--- src/rtl/seq_shifter_pkg.sv ---
// Shared types and helpers for the multi-cycle shift/rotate unit.
package seq_shifter_pkg;

  typedef enum logic [2:0] {
    MODE_SLL = 3'd0,
    MODE_SRL = 3'd1,
    MODE_SRA = 3'd2,
    MODE_ROL = 3'd3,
    MODE_ROR = 3'd4
  } mode_t;

  typedef enum logic [1:0] {
    ST_IDLE  = 2'd0,
    ST_SHIFT = 2'd1,
    ST_DONE  = 2'd2
  } state_t;

  function automatic logic mode_illegal(input logic [2:0] mode);
    return mode > 3'd4;
  endfunction

endpackage

--- src/rtl/shift_step.sv ---
// Combinational single-step shifter: moves data by k (<= STEP) positions
// and reports the last bit that left the register.
module shift_step
  import seq_shifter_pkg::*;
#(
  parameter int WIDTH = 8,
  parameter int STEP  = 1,
  parameter int KW    = $clog2(STEP + 1)
) (
  input  logic [WIDTH-1:0] data,
  input  mode_t            mode,
  input  logic [KW-1:0]    k,
  output logic [WIDTH-1:0] next_data,
  output logic             carry
);

  localparam logic [WIDTH-1:0] ZERO = '0;

  logic [2*WIDTH-1:0] ext;

  // The doubled vector keeps the bit just past the boundary, which is the carry.
  always_comb begin
    ext       = '0;
    next_data = data;
    carry     = 1'b0;
    case (mode)
      MODE_SLL: begin
        ext       = {ZERO, data} << k;
        next_data = ext[WIDTH-1:0];
        carry     = ext[WIDTH];
      end
      MODE_SRL: begin
        ext       = {data, ZERO} >> k;
        next_data = ext[2*WIDTH-1:WIDTH];
        carry     = ext[WIDTH-1];
      end
      MODE_SRA: begin
        ext       = $signed({data, ZERO}) >>> k;
        next_data = ext[2*WIDTH-1:WIDTH];
        carry     = ext[WIDTH-1];
      end
      MODE_ROL: begin
        ext       = {data, data} << k;
        next_data = ext[2*WIDTH-1:WIDTH];
      end
      MODE_ROR: begin
        ext       = {data, data} >> k;
        next_data = ext[WIDTH-1:0];
      end
      default: ;
    endcase
  end

endmodule

--- src/rtl/seq_shifter.sv ---
// Multi-cycle shift/rotate unit with valid/ready on both sides; long
// shifts are iterated STEP positions per cycle through shift_step.
module seq_shifter
  import seq_shifter_pkg::*;
#(
  parameter int WIDTH = 8,
  parameter int STEP  = 1,
  parameter int SHW   = $clog2(WIDTH)
) (
  input  logic             clk,
  input  logic             rst_n,
  input  logic             in_valid,
  output logic             in_ready,
  input  logic [WIDTH-1:0] in_data,
  input  logic [SHW-1:0]   in_amt,
  input  logic [2:0]       in_mode,
  output logic             out_valid,
  input  logic             out_ready,
  output logic [WIDTH-1:0] out_data,
  output logic             out_carry,
  output logic             out_err,
  output logic             busy
);

  localparam int KW = $clog2(STEP + 1);
  localparam logic [SHW-1:0] AMT_MAX = SHW'(WIDTH - 1);

  state_t           state, state_next, load_target;
  logic [WIDTH-1:0] data_q, step_data;
  logic [2:0]       mode_q;
  logic [SHW-1:0]   rem, amt_sat;
  logic [KW-1:0]    k;
  logic             carry_q, err_q, step_carry, accept, last_step;

  assign accept    = in_valid & in_ready;
  assign amt_sat   = (32'(in_amt) >= WIDTH) ? AMT_MAX : in_amt;
  assign last_step = 32'(rem) <= STEP;

  always_comb begin
    if (32'(rem) < STEP) k = KW'(rem);
    else                 k = KW'(STEP);
  end

  // Zero-length and illegal requests skip straight to the result stage.
  always_comb begin
    if (amt_sat == '0 || mode_illegal(in_mode)) load_target = ST_DONE;
    else                                        load_target = ST_SHIFT;
  end

  shift_step #(
    .WIDTH (WIDTH),
    .STEP  (STEP)
  ) u_step (
    .data      (data_q),
    .mode      (mode_t'(mode_q)),
    .k         (k),
    .next_data (step_data),
    .carry     (step_carry)
  );

  always_ff @(posedge clk or negedge rst_n) begin
    if (!rst_n) state <= ST_IDLE;
    else        state <= state_next;
  end

  always_comb begin
    state_next = state;
    case (state)
      ST_IDLE:  if (accept) state_next = load_target;
      ST_SHIFT: if (last_step) state_next = ST_DONE;
      ST_DONE:  if (out_ready) state_next = accept ? load_target : ST_IDLE;
      default:  state_next = ST_IDLE;
    endcase
  end

  always_comb begin
    in_ready  = 1'b0;
    out_valid = 1'b0;
    busy      = 1'b1;
    case (state)
      ST_IDLE: begin
        in_ready = 1'b1;
        busy     = 1'b0;
      end
      ST_DONE: begin
        out_valid = 1'b1;
        in_ready  = out_ready;
      end
      default: ;
    endcase
  end

  always_ff @(posedge clk or negedge rst_n) begin
    if (!rst_n) begin
      data_q  <= '0;
      mode_q  <= 3'd0;
      rem     <= '0;
      carry_q <= 1'b0;
      err_q   <= 1'b0;
    end else if (accept) begin
      data_q  <= in_data;
      mode_q  <= in_mode;
      rem     <= amt_sat;
      carry_q <= 1'b0;
      err_q   <= mode_illegal(in_mode);
    end else if (state == ST_SHIFT) begin
      data_q  <= step_data;
      carry_q <= step_carry;
      rem     <= rem - SHW'(k);
    end
  end

  assign out_data  = data_q;
  assign out_carry = carry_q;
  assign out_err   = err_q;

endmodule
--- config.mk ---
export PLATFORM = asap7
export DESIGN_NAME = seq_shifter
export DESIGN_NICKNAME = d
export VERILOG_FILES = /design/src/rtl/seq_shifter_pkg.sv /design/src/rtl/shift_step.sv /design/src/rtl/seq_shifter.sv
export SDC_FILE = /design/constraint.sdc
export NUM_CORES = 1
export LEC_CHECK = 0
export BUFFER_PORTS_ARGS = -buffer_cell BUFx3_ASAP7_75t_R
export CAP_MARGIN = 20
export CELL_PAD_IN_SITES_DETAIL_PLACEMENT = 1
export CELL_PAD_IN_SITES_GLOBAL_PLACEMENT = 2
export CORE_MARGIN = 2
export CORE_UTILIZATION = 35
export CORNER = TC
export DETAILED_ROUTE_END_ITERATION = 6
export PLACE_DENSITY = 0.78
export SKIP_LAST_GASP = 1
export SYNTH_ARGS = -nofsm -noshare
export SYNTH_HDL_FRONTEND = slang
export SYNTH_SLANG_ARGS = --single-unit
--- constraint.sdc ---
# times in ps, capacitances in fF
create_clock -name clk -period 352 [get_ports clk]
set_input_delay 17.6 -clock clk [delete_from_list [all_inputs] [get_ports clk]]
set_output_delay 17.6 -clock clk [all_outputs]
set_load 0.5 [all_outputs]
==> results.ini, run 1 <==
[detailed_routing]
drc = 0
drtPass1Iterations = 4
avgViaCountPerCell = 5.877
routedWlPerCell_um = 1.721
vias = 1434
postRouteAntennaNets = 0
drt_iter0_markers = 40
wl_um = 420

[clock_tree]
numCtsBuffers = 3
clk_latency_ps = 46
cts_num_sinks = 18
path_clk_slew_ps = 34
cts_setup_buffers = 0
root_buffer = BUFx2
cts_tree = built
h-tree-depth = 1
cts_max_path_buffers = 2

[finish]
stdcell_count = 244
area_delta_synth_final_pct = 34.38
num-nets-final = 213
final_area_um2 = 23.53
layout-drive-gt1-share_pct = 43.30
postLayoutCoreUtil_pct = 49.66
n_antenna_cell = 0

[job]
maxCapViolCount = 0

[global_route]
grt.busiest_layer = M2
grt.overflow.total = 0
grt_max_degree = 20
grtUsageTotal_pct = 4.159
m3_usage_pct = 8.294
grt_use_m2_pct = 8.588
grt_util_m4_pct = 1.957
grt_pass1_wl_um = 670
grt_pass1_vias = 1368

[power_and_ir_drop]
ir_worst_vdd_uv = 2975
p_per_area_mw_per_mm2 = 18150
leakage_nw = 15.84
p_total_mw = 0.4271

[place]
numPortBuffers = 30
placed_area_um2 = 21.61
place_hpwl_um = 321.6
dp.cells = 219
gp_congestion = 0.5233

[setup_path]
cp_slowest_cell = DFFASRHQNx1
crit_family = compound AO/OA/AOI/OAI gates
critPathBufInv = 0
crit_fanout = 14
cp_slowest_stage_delay_ps = 97
worstPathRequired_ps = 400
timing.critical_path.cells = XNOR2x1 > AO21x2 > OA211x2 > OR4x1 > AO22x2
cp-end-kind = flip-flop
cp-start-kind = flip-flop
crit_arrival_ps = 343
path_class = flip-flop to flip-flop

[logic_synthesis]
synth_top_area_share_pct = 38.97
ys_types = 29
synth_area_leaders = DFFASRHQNx1 39%, OA211x2 6.7%, NAND2x1 6.0%, AO21x1 5.0%, INVx1 5.0%
ys_seq_elements = 18
synth.avg_cell_area_um2 = 0.1347
ys_warn_count = 1
synth_top_area_cell = DFFASRHQNx1
syn_inst = 130
ys_seq_area_share_pct = 38.97
netlist_area_um2 = 17.51

[timing]
period_needed_ps = 294.9
max_freq_mhz = 3391
clock_skew_ps = 4.243
slew_violations = 0
rsz0062_at_grt = no
finalSetupViolCount = 0
slew_headroom_pct = 73.28
hold_viol = 0
finalSetupTns_ps = 0
min_period_over_period_pct = 83.77
worstMarginPinSlew_ps = 85.50

[floorplan]
placementRows = 25
start_util_pct = 36.95
coreArea_um2 = 47.39
die_area_um2 = 122.6
fp.dieH_um = 11.07
io-pin-count = 31
die_w_um = 11.07

[hold_path]
hp-class = primary input to flip-flop

[run_status]
status = finished, final reports clean

## kinds of logic (layout without fill, tap and decap cells)
group	count (synthesis)	in the layout	share of synthesized area, %
other cells	1	18	0.2498
buf+inv	29	76	9.659
compound gates	41	41	28.06
simple gates	38	38	20.23
flops	18	18	38.97
xor+xnor	3	3	2.831
## metal layers
| metal | wire, um | vias up |
|---|---|---|
| M5 | 20 | 0 |
| M7 | 0 | - |
| M3 | 194 | 72 |
| M4 | 35 | 17 |
| M2 | 169 | 781 |
| M6 | 0 | 0 |
| M1 | - | 564 |
## placed cells by master, fill, tap and decap left out, types with 4 or more instances in the layout
cell	count
AND2x2	6
BUFx3	31
INVx1	20
TIEHIx1	18
AO21x1	10
AO221x1	4
OR4x1	4
AND3x1	5
DFFASRHQNx1	18
OA211x2	10
NAND2x1	12
BUFx2	24
## tightest hold or removal path: stages
cell and delay [ps]:
BUFx3 15, INVx1 9, OAI22x1 9, AO21x1 19
## where the power goes
group	leakage, nW	switching, mW	internal [mW]
clock	0.443	0.0199	0.0183
sequential	3.07	0.0500	0.103
combinational	12.3	0.108	0.128
## metrics by stage
| stage | hold WS, ps | setup WS [ps] |
|---|---|---|
| 3_3_place_gp | 23.20 | 64.89 |
| 4_1_cts | 0.2601 | 58.07 |
| 6_report | 3.710 | 57.14 |
| 5_1_grt | 2.352 | 50.32 |
| 3_5_place_dp | 23.43 | 59.71 |
| 2_1_floorplan | -3.563 | 98.34 |
## path summary, 6_finish.rpt
| path | endpoint | from | cells after the start | slack [ps] |
|---|---|---|---|---|
| setup reg to reg | out_data[7]$_DFFE_PN0P_ | mode_q[0]$_DFFE_PN0P_ | 5 | 57 |
| max in group asynchronous | state[1]$_DFFE_PN0P_ | rst_n | 3 | 323 |
| hold / removal | state[1]$_DFFE_PN0P_ | in_valid | 4 | 4 |
| hold reg to reg | out_err$_DFFE_PN0P_ | out_err$_DFFE_PN0P_ | 2 | 70 |
| min in group asynchronous | out_data[6]$_DFFE_PN0P_ | rst_n | 3 | 4 |
| setup / recovery | out_data[7]$_DFFE_PN0P_ | mode_q[0]$_DFFE_PN0P_ | 5 | 57 |
## synth_stat cells
cell	count
OR4x1	4
AND4x2	1
XNOR2x1	1
OR4x2	1
OR3x1	3
AO21x2	1
AO21x1	10
NAND3x1	1
AO221x2	3
OA21x2	3
AND4x1	2
BUFx6f	2
AND2x2	6
OAI21x1	1
OA211x2	10
DFFASRHQNx1	18
AO22x2	1
NOR2x1	3
AND3x1	5
BUFx3	1
BUFx2	6
AOI211x1	2
AO221x1	4
INVx1	20
AOI21x1	3
NAND2x1	12
XNOR2x2	2
TIEHIx1	1
OAI22x1	3
## registers in the layout, indices dropped and copies added, names as in the netlist
name and flops:
mode_q 3, out_carry 1, out_data 8, out_err 1, rem 3, state 2
## cell type report
class | instances | area [um^2]
flip-flops and latches | 18 | 6.823
repair buffers | 52 | 4.243
inverters | 20 | 0.8748
tie cells | 18 | 0.7873
multi-input cells | 82 | 8.952
well taps | 50 | 1.458
clock buffers | 4 | 0.3937
fillers | 348 | 23.85
## timing repair
action | 4_1_cts | 5_1_grt
hold buffers | 16 | 5
gates resized for setup | 0 | 0
hold endpoints to repair | 31 | 5
Note: power is estimated with default switching activity, not from simulation.
==> run 2, diff against run 1 <==
==> constraint.sdc (replaced) <==
# times in ps, capacitances in fF
create_clock -name clk -period 300 [get_ports clk]
set_input_delay 15 -clock clk [delete_from_list [all_inputs] [get_ports clk]]
set_output_delay 15 -clock clk [all_outputs]
set_load 0.5 [all_outputs]
==> results.ini, run 2 (synthesis gave the netlist of run 1 again) <==
[run_status]
status = finished, final reports clean

[finish]
largest_reg_flops = 8  ; unchanged
final_common_cell = BUFx3
num-nets-final = 216  ; +1.4%
n_antenna_cell = 0  ; unchanged
stdcell_count = 247  ; +1.2%
layout-drive-gt1-share_pct = 44.16  ; +0.86 points
area_delta_synth_final_pct = 35.97
fillers = 345  ; -0.86%
layout_common_cells = 35 x BUFx3, 23 x BUFx2, 20 x INVx1

[timing]
finalSetupViolCount = 0  ; unchanged
period_needed_ps = 276.7  ; -18.20 ps
rsz0062_at_grt = no
hold_viol = 0  ; unchanged
max_freq_mhz = 3615  ; +6.6%
slew_headroom_pct = 73.97  ; +0.69 points
clock_skew_ps = 3.816  ; -0.4276 ps
worstMarginPinSlew_ps = 83.30  ; -2.194 ps
min_period_over_period_pct = 92.22  ; +8.5 points
finalSetupTns_ps = 0  ; unchanged
slew_violations = 0  ; unchanged

[clock_tree]
post_cts_resized = 0  ; unchanged
cts_num_sinks = 18  ; unchanged
clk_latency_ps = 46  ; about the same
cts_max_path_buffers = 2  ; unchanged
numCtsBuffers = 3  ; unchanged
path_clk_slew_ps = 33  ; about the same
root_buffer = BUFx2
h-tree-depth = 1  ; unchanged
cts_tree = built

[setup_path]
path_class = flip-flop to flip-flop
worst_r2r_path_depth = 4  ; -1
cp-start-kind = flip-flop
cp-end-kind = flip-flop
crit_arrival_ps = 310  ; -33 ps
reg2reg_to = out_data[3]$_DFFE_PN0P_
worstPathRequired_ps = 333  ; -66 ps
crit_fanout = 10  ; -4
rrSetupSlack_ps = 23  ; -34 ps
r2r_start = state[1]$_DFFE_PN0P_

[place]
dp.cells = 223  ; +1.8%
gp_congestion = 0.5585  ; +6.7%
place_hpwl_um = 353.5  ; +9.9%
numPortBuffers = 30  ; unchanged

[detailed_routing]
wl_m2_um = 174  ; +3.0%
postRouteAntennaNets = 0  ; unchanged
drc = 0  ; unchanged
route.m4.wl_um = 35  ; unchanged
wl_um = 449  ; +6.9%
wl_m3_um = 220  ; +13%
drtPass1Iterations = 4  ; unchanged
routedWlPerCell_um = 1.818  ; +5.6%
vias = 1503  ; +4.8%
avgViaCountPerCell = 6.085  ; +3.5%
drt_iter0_markers = 31  ; -23%

[floorplan]
start_util_pct = 36.95  ; unchanged
io-pin-count = 31  ; unchanged
die_w_um = 11.07  ; unchanged
placementRows = 25  ; unchanged
coreArea_um2 = 47.39  ; unchanged
fp.dieH_um = 11.07  ; unchanged
die_area_um2 = 122.6  ; unchanged

[power_and_ir_drop]
ir_worst_vdd_uv = 3122  ; +5.0%
leakage_nw = 16.22  ; +2.4%
p_per_area_mw_per_mm2 = 21780  ; +20%

[global_route]
grt_pass1_wl_um = 720  ; +7.5%
grt_max_degree = 19  ; -5.0%
grtUsageTotal_pct = 4.499  ; +0.34 points
grt_pass1_vias = 1476  ; +7.9%
grt.overflow.total = 0  ; unchanged

[job]
maxCapViolCount = 0  ; unchanged

[hold_path]
hp-class = primary input to asynchronous set/reset pin

-- run 2: changes by cell type in the layout (fill, tap and decap cells not counted), sizes merged --
cell  delta
BUF      +3
-- run 2: power breakdown --
group	leakage (nW)	total, mW	internal (mW)	switching, mW
Sequential	3.07	0.168	0.121	0.0473
Combinational	12.7	0.306	0.161	0.145
Clock	0.443	0.0447	0.0215	0.0232
-- run 2: worst max-delay path by stage --
| stage | startpoint | endpoint | slack, ps | depth (start not counted) |
|---|---|---|---|---|
| floorplan | mode_q[1]$_DFFE_PN0P_ | out_data[7]$_DFFE_PN0P_ | 46 | 5 |
| global placement | state[1]$_DFFE_PN0P_ | out_data[3]$_DFFE_PN0P_ | 33 | 4 |
| detailed placement | state[1]$_DFFE_PN0P_ | out_data[3]$_DFFE_PN0P_ | 28 | 4 |
| CTS | state[1]$_DFFE_PN0P_ | out_data[3]$_DFFE_PN0P_ | 25 | 4 |
| global route | state[1]$_DFFE_PN0P_ | out_data[3]$_DFFE_PN0P_ | 14 | 4 |
| finish | state[1]$_DFFE_PN0P_ | out_data[3]$_DFFE_PN0P_ | 23 | 4 |
-- run 2: layout make-up --
| type | instances | area (um^2) | share of cell area (%) |
|---|---|---|---|
| sequential | 18 | 6.823 | 28.66 |
| timing repair buffer | 55 | 4.520 | 18.98 |
| clock buffer | 4 | 0.3937 | 1.653 |
| multi-input combinational | 82 | 8.952 | 37.60 |
| tap | 50 | 1.458 | 6.124 |
| inverter | 20 | 0.8748 | 3.674 |
| tie | 18 | 0.7873 | 3.307 |
-- run 2: repair_timing --
| item | CTS | global route |
|---|---|---|
| hold endpoints to repair | 31 | 3 |
| endpoints found under the setup margin | 0 | 0 |
| setup buffers | 0 | 0 |
| hold buffers | 17 | 3 |
-- run 2: per-layer routing --
metal  global-route usage, %  up-vias  part of all wire, %
M5                     1.609        0                  4.2
M6                         0        0                    0
M2                     9.363      846                   39
M1                         -      570                    -
M3                     9.138       69                   49
M4                     1.696       18                  7.8
M7                         0        -                    0
-- run 2: worst max-delay path, cell delays in order (launching register included) --
cell	delay, ps
DFFASRHQNx1	92
OA211x2	59
INVx1	39
OA21x2	38
AO221x2	32
-- run 2: metrics by stage --
| stage | setup WS [ps] | instance area, um^2 | power [mW] | hold WS [ps] | util (%) |
|---|---|---|---|---|---|
| after CTS | 24.63 | 23.59 | 0.5210 | 0.2654 | 49.78 |
| after global routing | 14.09 | 23.81 | 0.5412 | 0.2494 | 50.25 |
| after detailed placement | 27.74 | 21.96 | 0.4733 | 20.15 | 46.34 |
| final | 23.34 | 23.81 | 0.5186 | 1.401 | 50.25 |
| after floorplan | 46.34 | 18.25 | 0.4060 | -6.163 | - |
| after global placement | 33.41 | 21.96 | 0.4727 | 20.72 | 46.34 |
==> run 3, diff against run 2 <==
--- a/config.mk
+++ b/config.mk
@@ -14,6 +14,7 @@
 export CORNER = TC
 export DETAILED_ROUTE_END_ITERATION = 6
 export PLACE_DENSITY = 0.78
+export REMOVE_ABC_BUFFERS = 1
 export SKIP_LAST_GASP = 1
 export SYNTH_ARGS = -nofsm -noshare
 export SYNTH_HDL_FRONTEND = slang
==> results.ini, run 3 (synthesis gave the netlist of run 1 again) <==
[detailed_routing]
avgViaCountPerCell = 5.869  ; -3.6%
postRouteAntennaNets = 0  ; unchanged
drt_iter0_markers = 36  ; +16%
drc = 0  ; unchanged
routedWlPerCell_um = 1.793  ; -1.4%
drtPass1Iterations = 3  ; -1
vias = 1473  ; -2.0%
wl_um = 450  ; +0.22%

[job]
maxCapViolCount = 0  ; unchanged

[setup_path]
cp_slowest_stage_delay_ps = 96  ; +4 ps
cp-end-kind = flip-flop
path_class = flip-flop to flip-flop
crit_fanout = 13  ; +3
critPathBufInv = 1  ; unchanged
crit_arrival_ps = 327  ; +17 ps
timing.critical_path.cells = XNOR2x1 > AO21x2 > BUFx3 > NAND2x1 > OA211x2 > AO221x2
cp_slowest_cell = DFFASRHQNx1
crit_family = compound AO/OA/AOI/OAI gates
worstPathRequired_ps = 344  ; +11 ps
cp-start-kind = flip-flop

[clock_tree]
cts_max_path_buffers = 2  ; unchanged
cts_tree = built
path_clk_slew_ps = 34  ; about the same
numCtsBuffers = 3  ; unchanged
post_cts_resized = 0  ; unchanged
clk_latency_ps = 46  ; about the same
root_buffer = BUFx2
h-tree-depth = 1  ; unchanged
cts_num_sinks = 18  ; unchanged

[timing]
worstMarginPinSlew_ps = 84.55  ; +1.245 ps
max_freq_mhz = 3541  ; -2.0%
hold_ws_ps = 1.656  ; +0.2542 ps
clock_skew_ps = 4.447  ; +0.6313 ps
slew_violations = 0  ; unchanged
period_needed_ps = 282.4  ; +5.770 ps
hold_viol = 0  ; unchanged
rsz0062_at_grt = no
slew_headroom_pct = 73.58  ; -0.39 points
finalSetupTns_ps = 0  ; unchanged
min_period_over_period_pct = 94.14  ; +1.9 points
finalSetupViolCount = 0  ; unchanged

[power_and_ir_drop]
ir_worst_vdd_uv = 3508  ; +12%
p_total_mw = 0.5206  ; +0.39%
p_per_area_mw_per_mm2 = 21590  ; -0.89%
leakage_nw = 16.53  ; +1.9%

[finish]
area_delta_synth_final_pct = 37.72
layout-drive-gt1-share_pct = 45.27  ; +1.1 points
largest_reg_flops = 8  ; unchanged
num-nets-final = 220  ; +1.9%
layout_common_cells = 36 x BUFx3, 26 x BUFx2, 20 x INVx1
final_area_um2 = 24.12  ; +1.3%
final_common_cell = BUFx3
n_antenna_cell = 0  ; unchanged

[place]
numPortBuffers = 30  ; unchanged
placed_area_um2 = 22.05  ; +0.40%
place_hpwl_um = 346.9  ; -1.9%
gp_congestion = 0.5205  ; -6.8%

[global_route]
grt.overflow.total = 0  ; unchanged
grtUsageTotal_pct = 4.482  ; -0.017 points
grt_max_degree = 20  ; +1
grt_pass1_wl_um = 718  ; -0.28%
grt_pass1_vias = 1452  ; -1.6%

[floorplan]
coreArea_um2 = 47.39  ; unchanged
io-pin-count = 31  ; unchanged
die_w_um = 11.07  ; unchanged
fp.dieH_um = 11.07  ; unchanged
die_area_um2 = 122.6  ; unchanged
start_util_pct = 36.95  ; unchanged
placementRows = 25  ; unchanged

[run_status]
status = finished, final reports clean

[hold_path]
hp-class = primary input to asynchronous set/reset pin

[run 3: worst paths after layout]
kind                                  startpoint                      end  slack [ps]  cells after the start
min                                        rst_n  out_data[5]$_DFFE_PN0P_           2                      3
max reg2reg                mode_q[0]$_DFFE_PN0P_  out_data[3]$_DFFE_PN0P_          18                      6
max                        mode_q[0]$_DFFE_PN0P_  out_data[3]$_DFFE_PN0P_          18                      6
min in group clk                       in_amt[0]       rem[0]$_DFFE_PN0P_           7                      3
max in group asynchronous                  rst_n  out_data[0]$_DFFE_PN0P_         274                      3
min reg2reg                  out_err$_DFFE_PN0P_      out_err$_DFFE_PN0P_          69                      2
[run 3: power by group]
group / total [mW] / leakage, nW / switching, mW / internal [mW]
Combinational: 0.311 / 13.0 / 0.147 / 0.164
Clock: 0.0441 / 0.443 / 0.0226 / 0.0215
Sequential: 0.166 / 3.07 / 0.0451 / 0.121
[run 3: worst register-to-register path, stage delays in order, from the launching register on]
cell and delay [ps]:
DFFASRHQNx1 96, XNOR2x1 41, AO21x2 29, BUFx3 31, NAND2x1 13, OA211x2 36, AO221x2 37
[run 3: timing repair]
item | in CTS | in global routing
hold buffers | 19 | 4
setup buffers | 0 | 0
hold endpoints to repair | 32 | 4
[run 3: layout make-up]
cell class              instances  area (um^2)
clock buffers                   4       0.3937
fillers                       351        23.27
inverters                      20       0.8748
multi-input cells              82        8.952
flip-flops and latches         18        6.823
well taps                      50        1.458
tie cells                      18       0.7873
repair buffers                 59        4.826
[run 3: routing by layer]
metal	up-vias	GRT usage [%]	wire, um
M1	577	-	-
M2	814	8.677	164
M3	60	9.287	222
M4	20	1.663	37
M5	2	2.145	26
M6	0	0	0
M7	-	0	0
[run 3: stage by stage]
step	utilization [%]	worst slack (ps)	instances
after CTS	50.28	18.11	247
after global placement	46.52	27.12	224
after detailed placement	46.52	20.57	224
final	50.89	17.57	251
after floorplan	-	18.90	138
after global routing	50.89	9.139	251
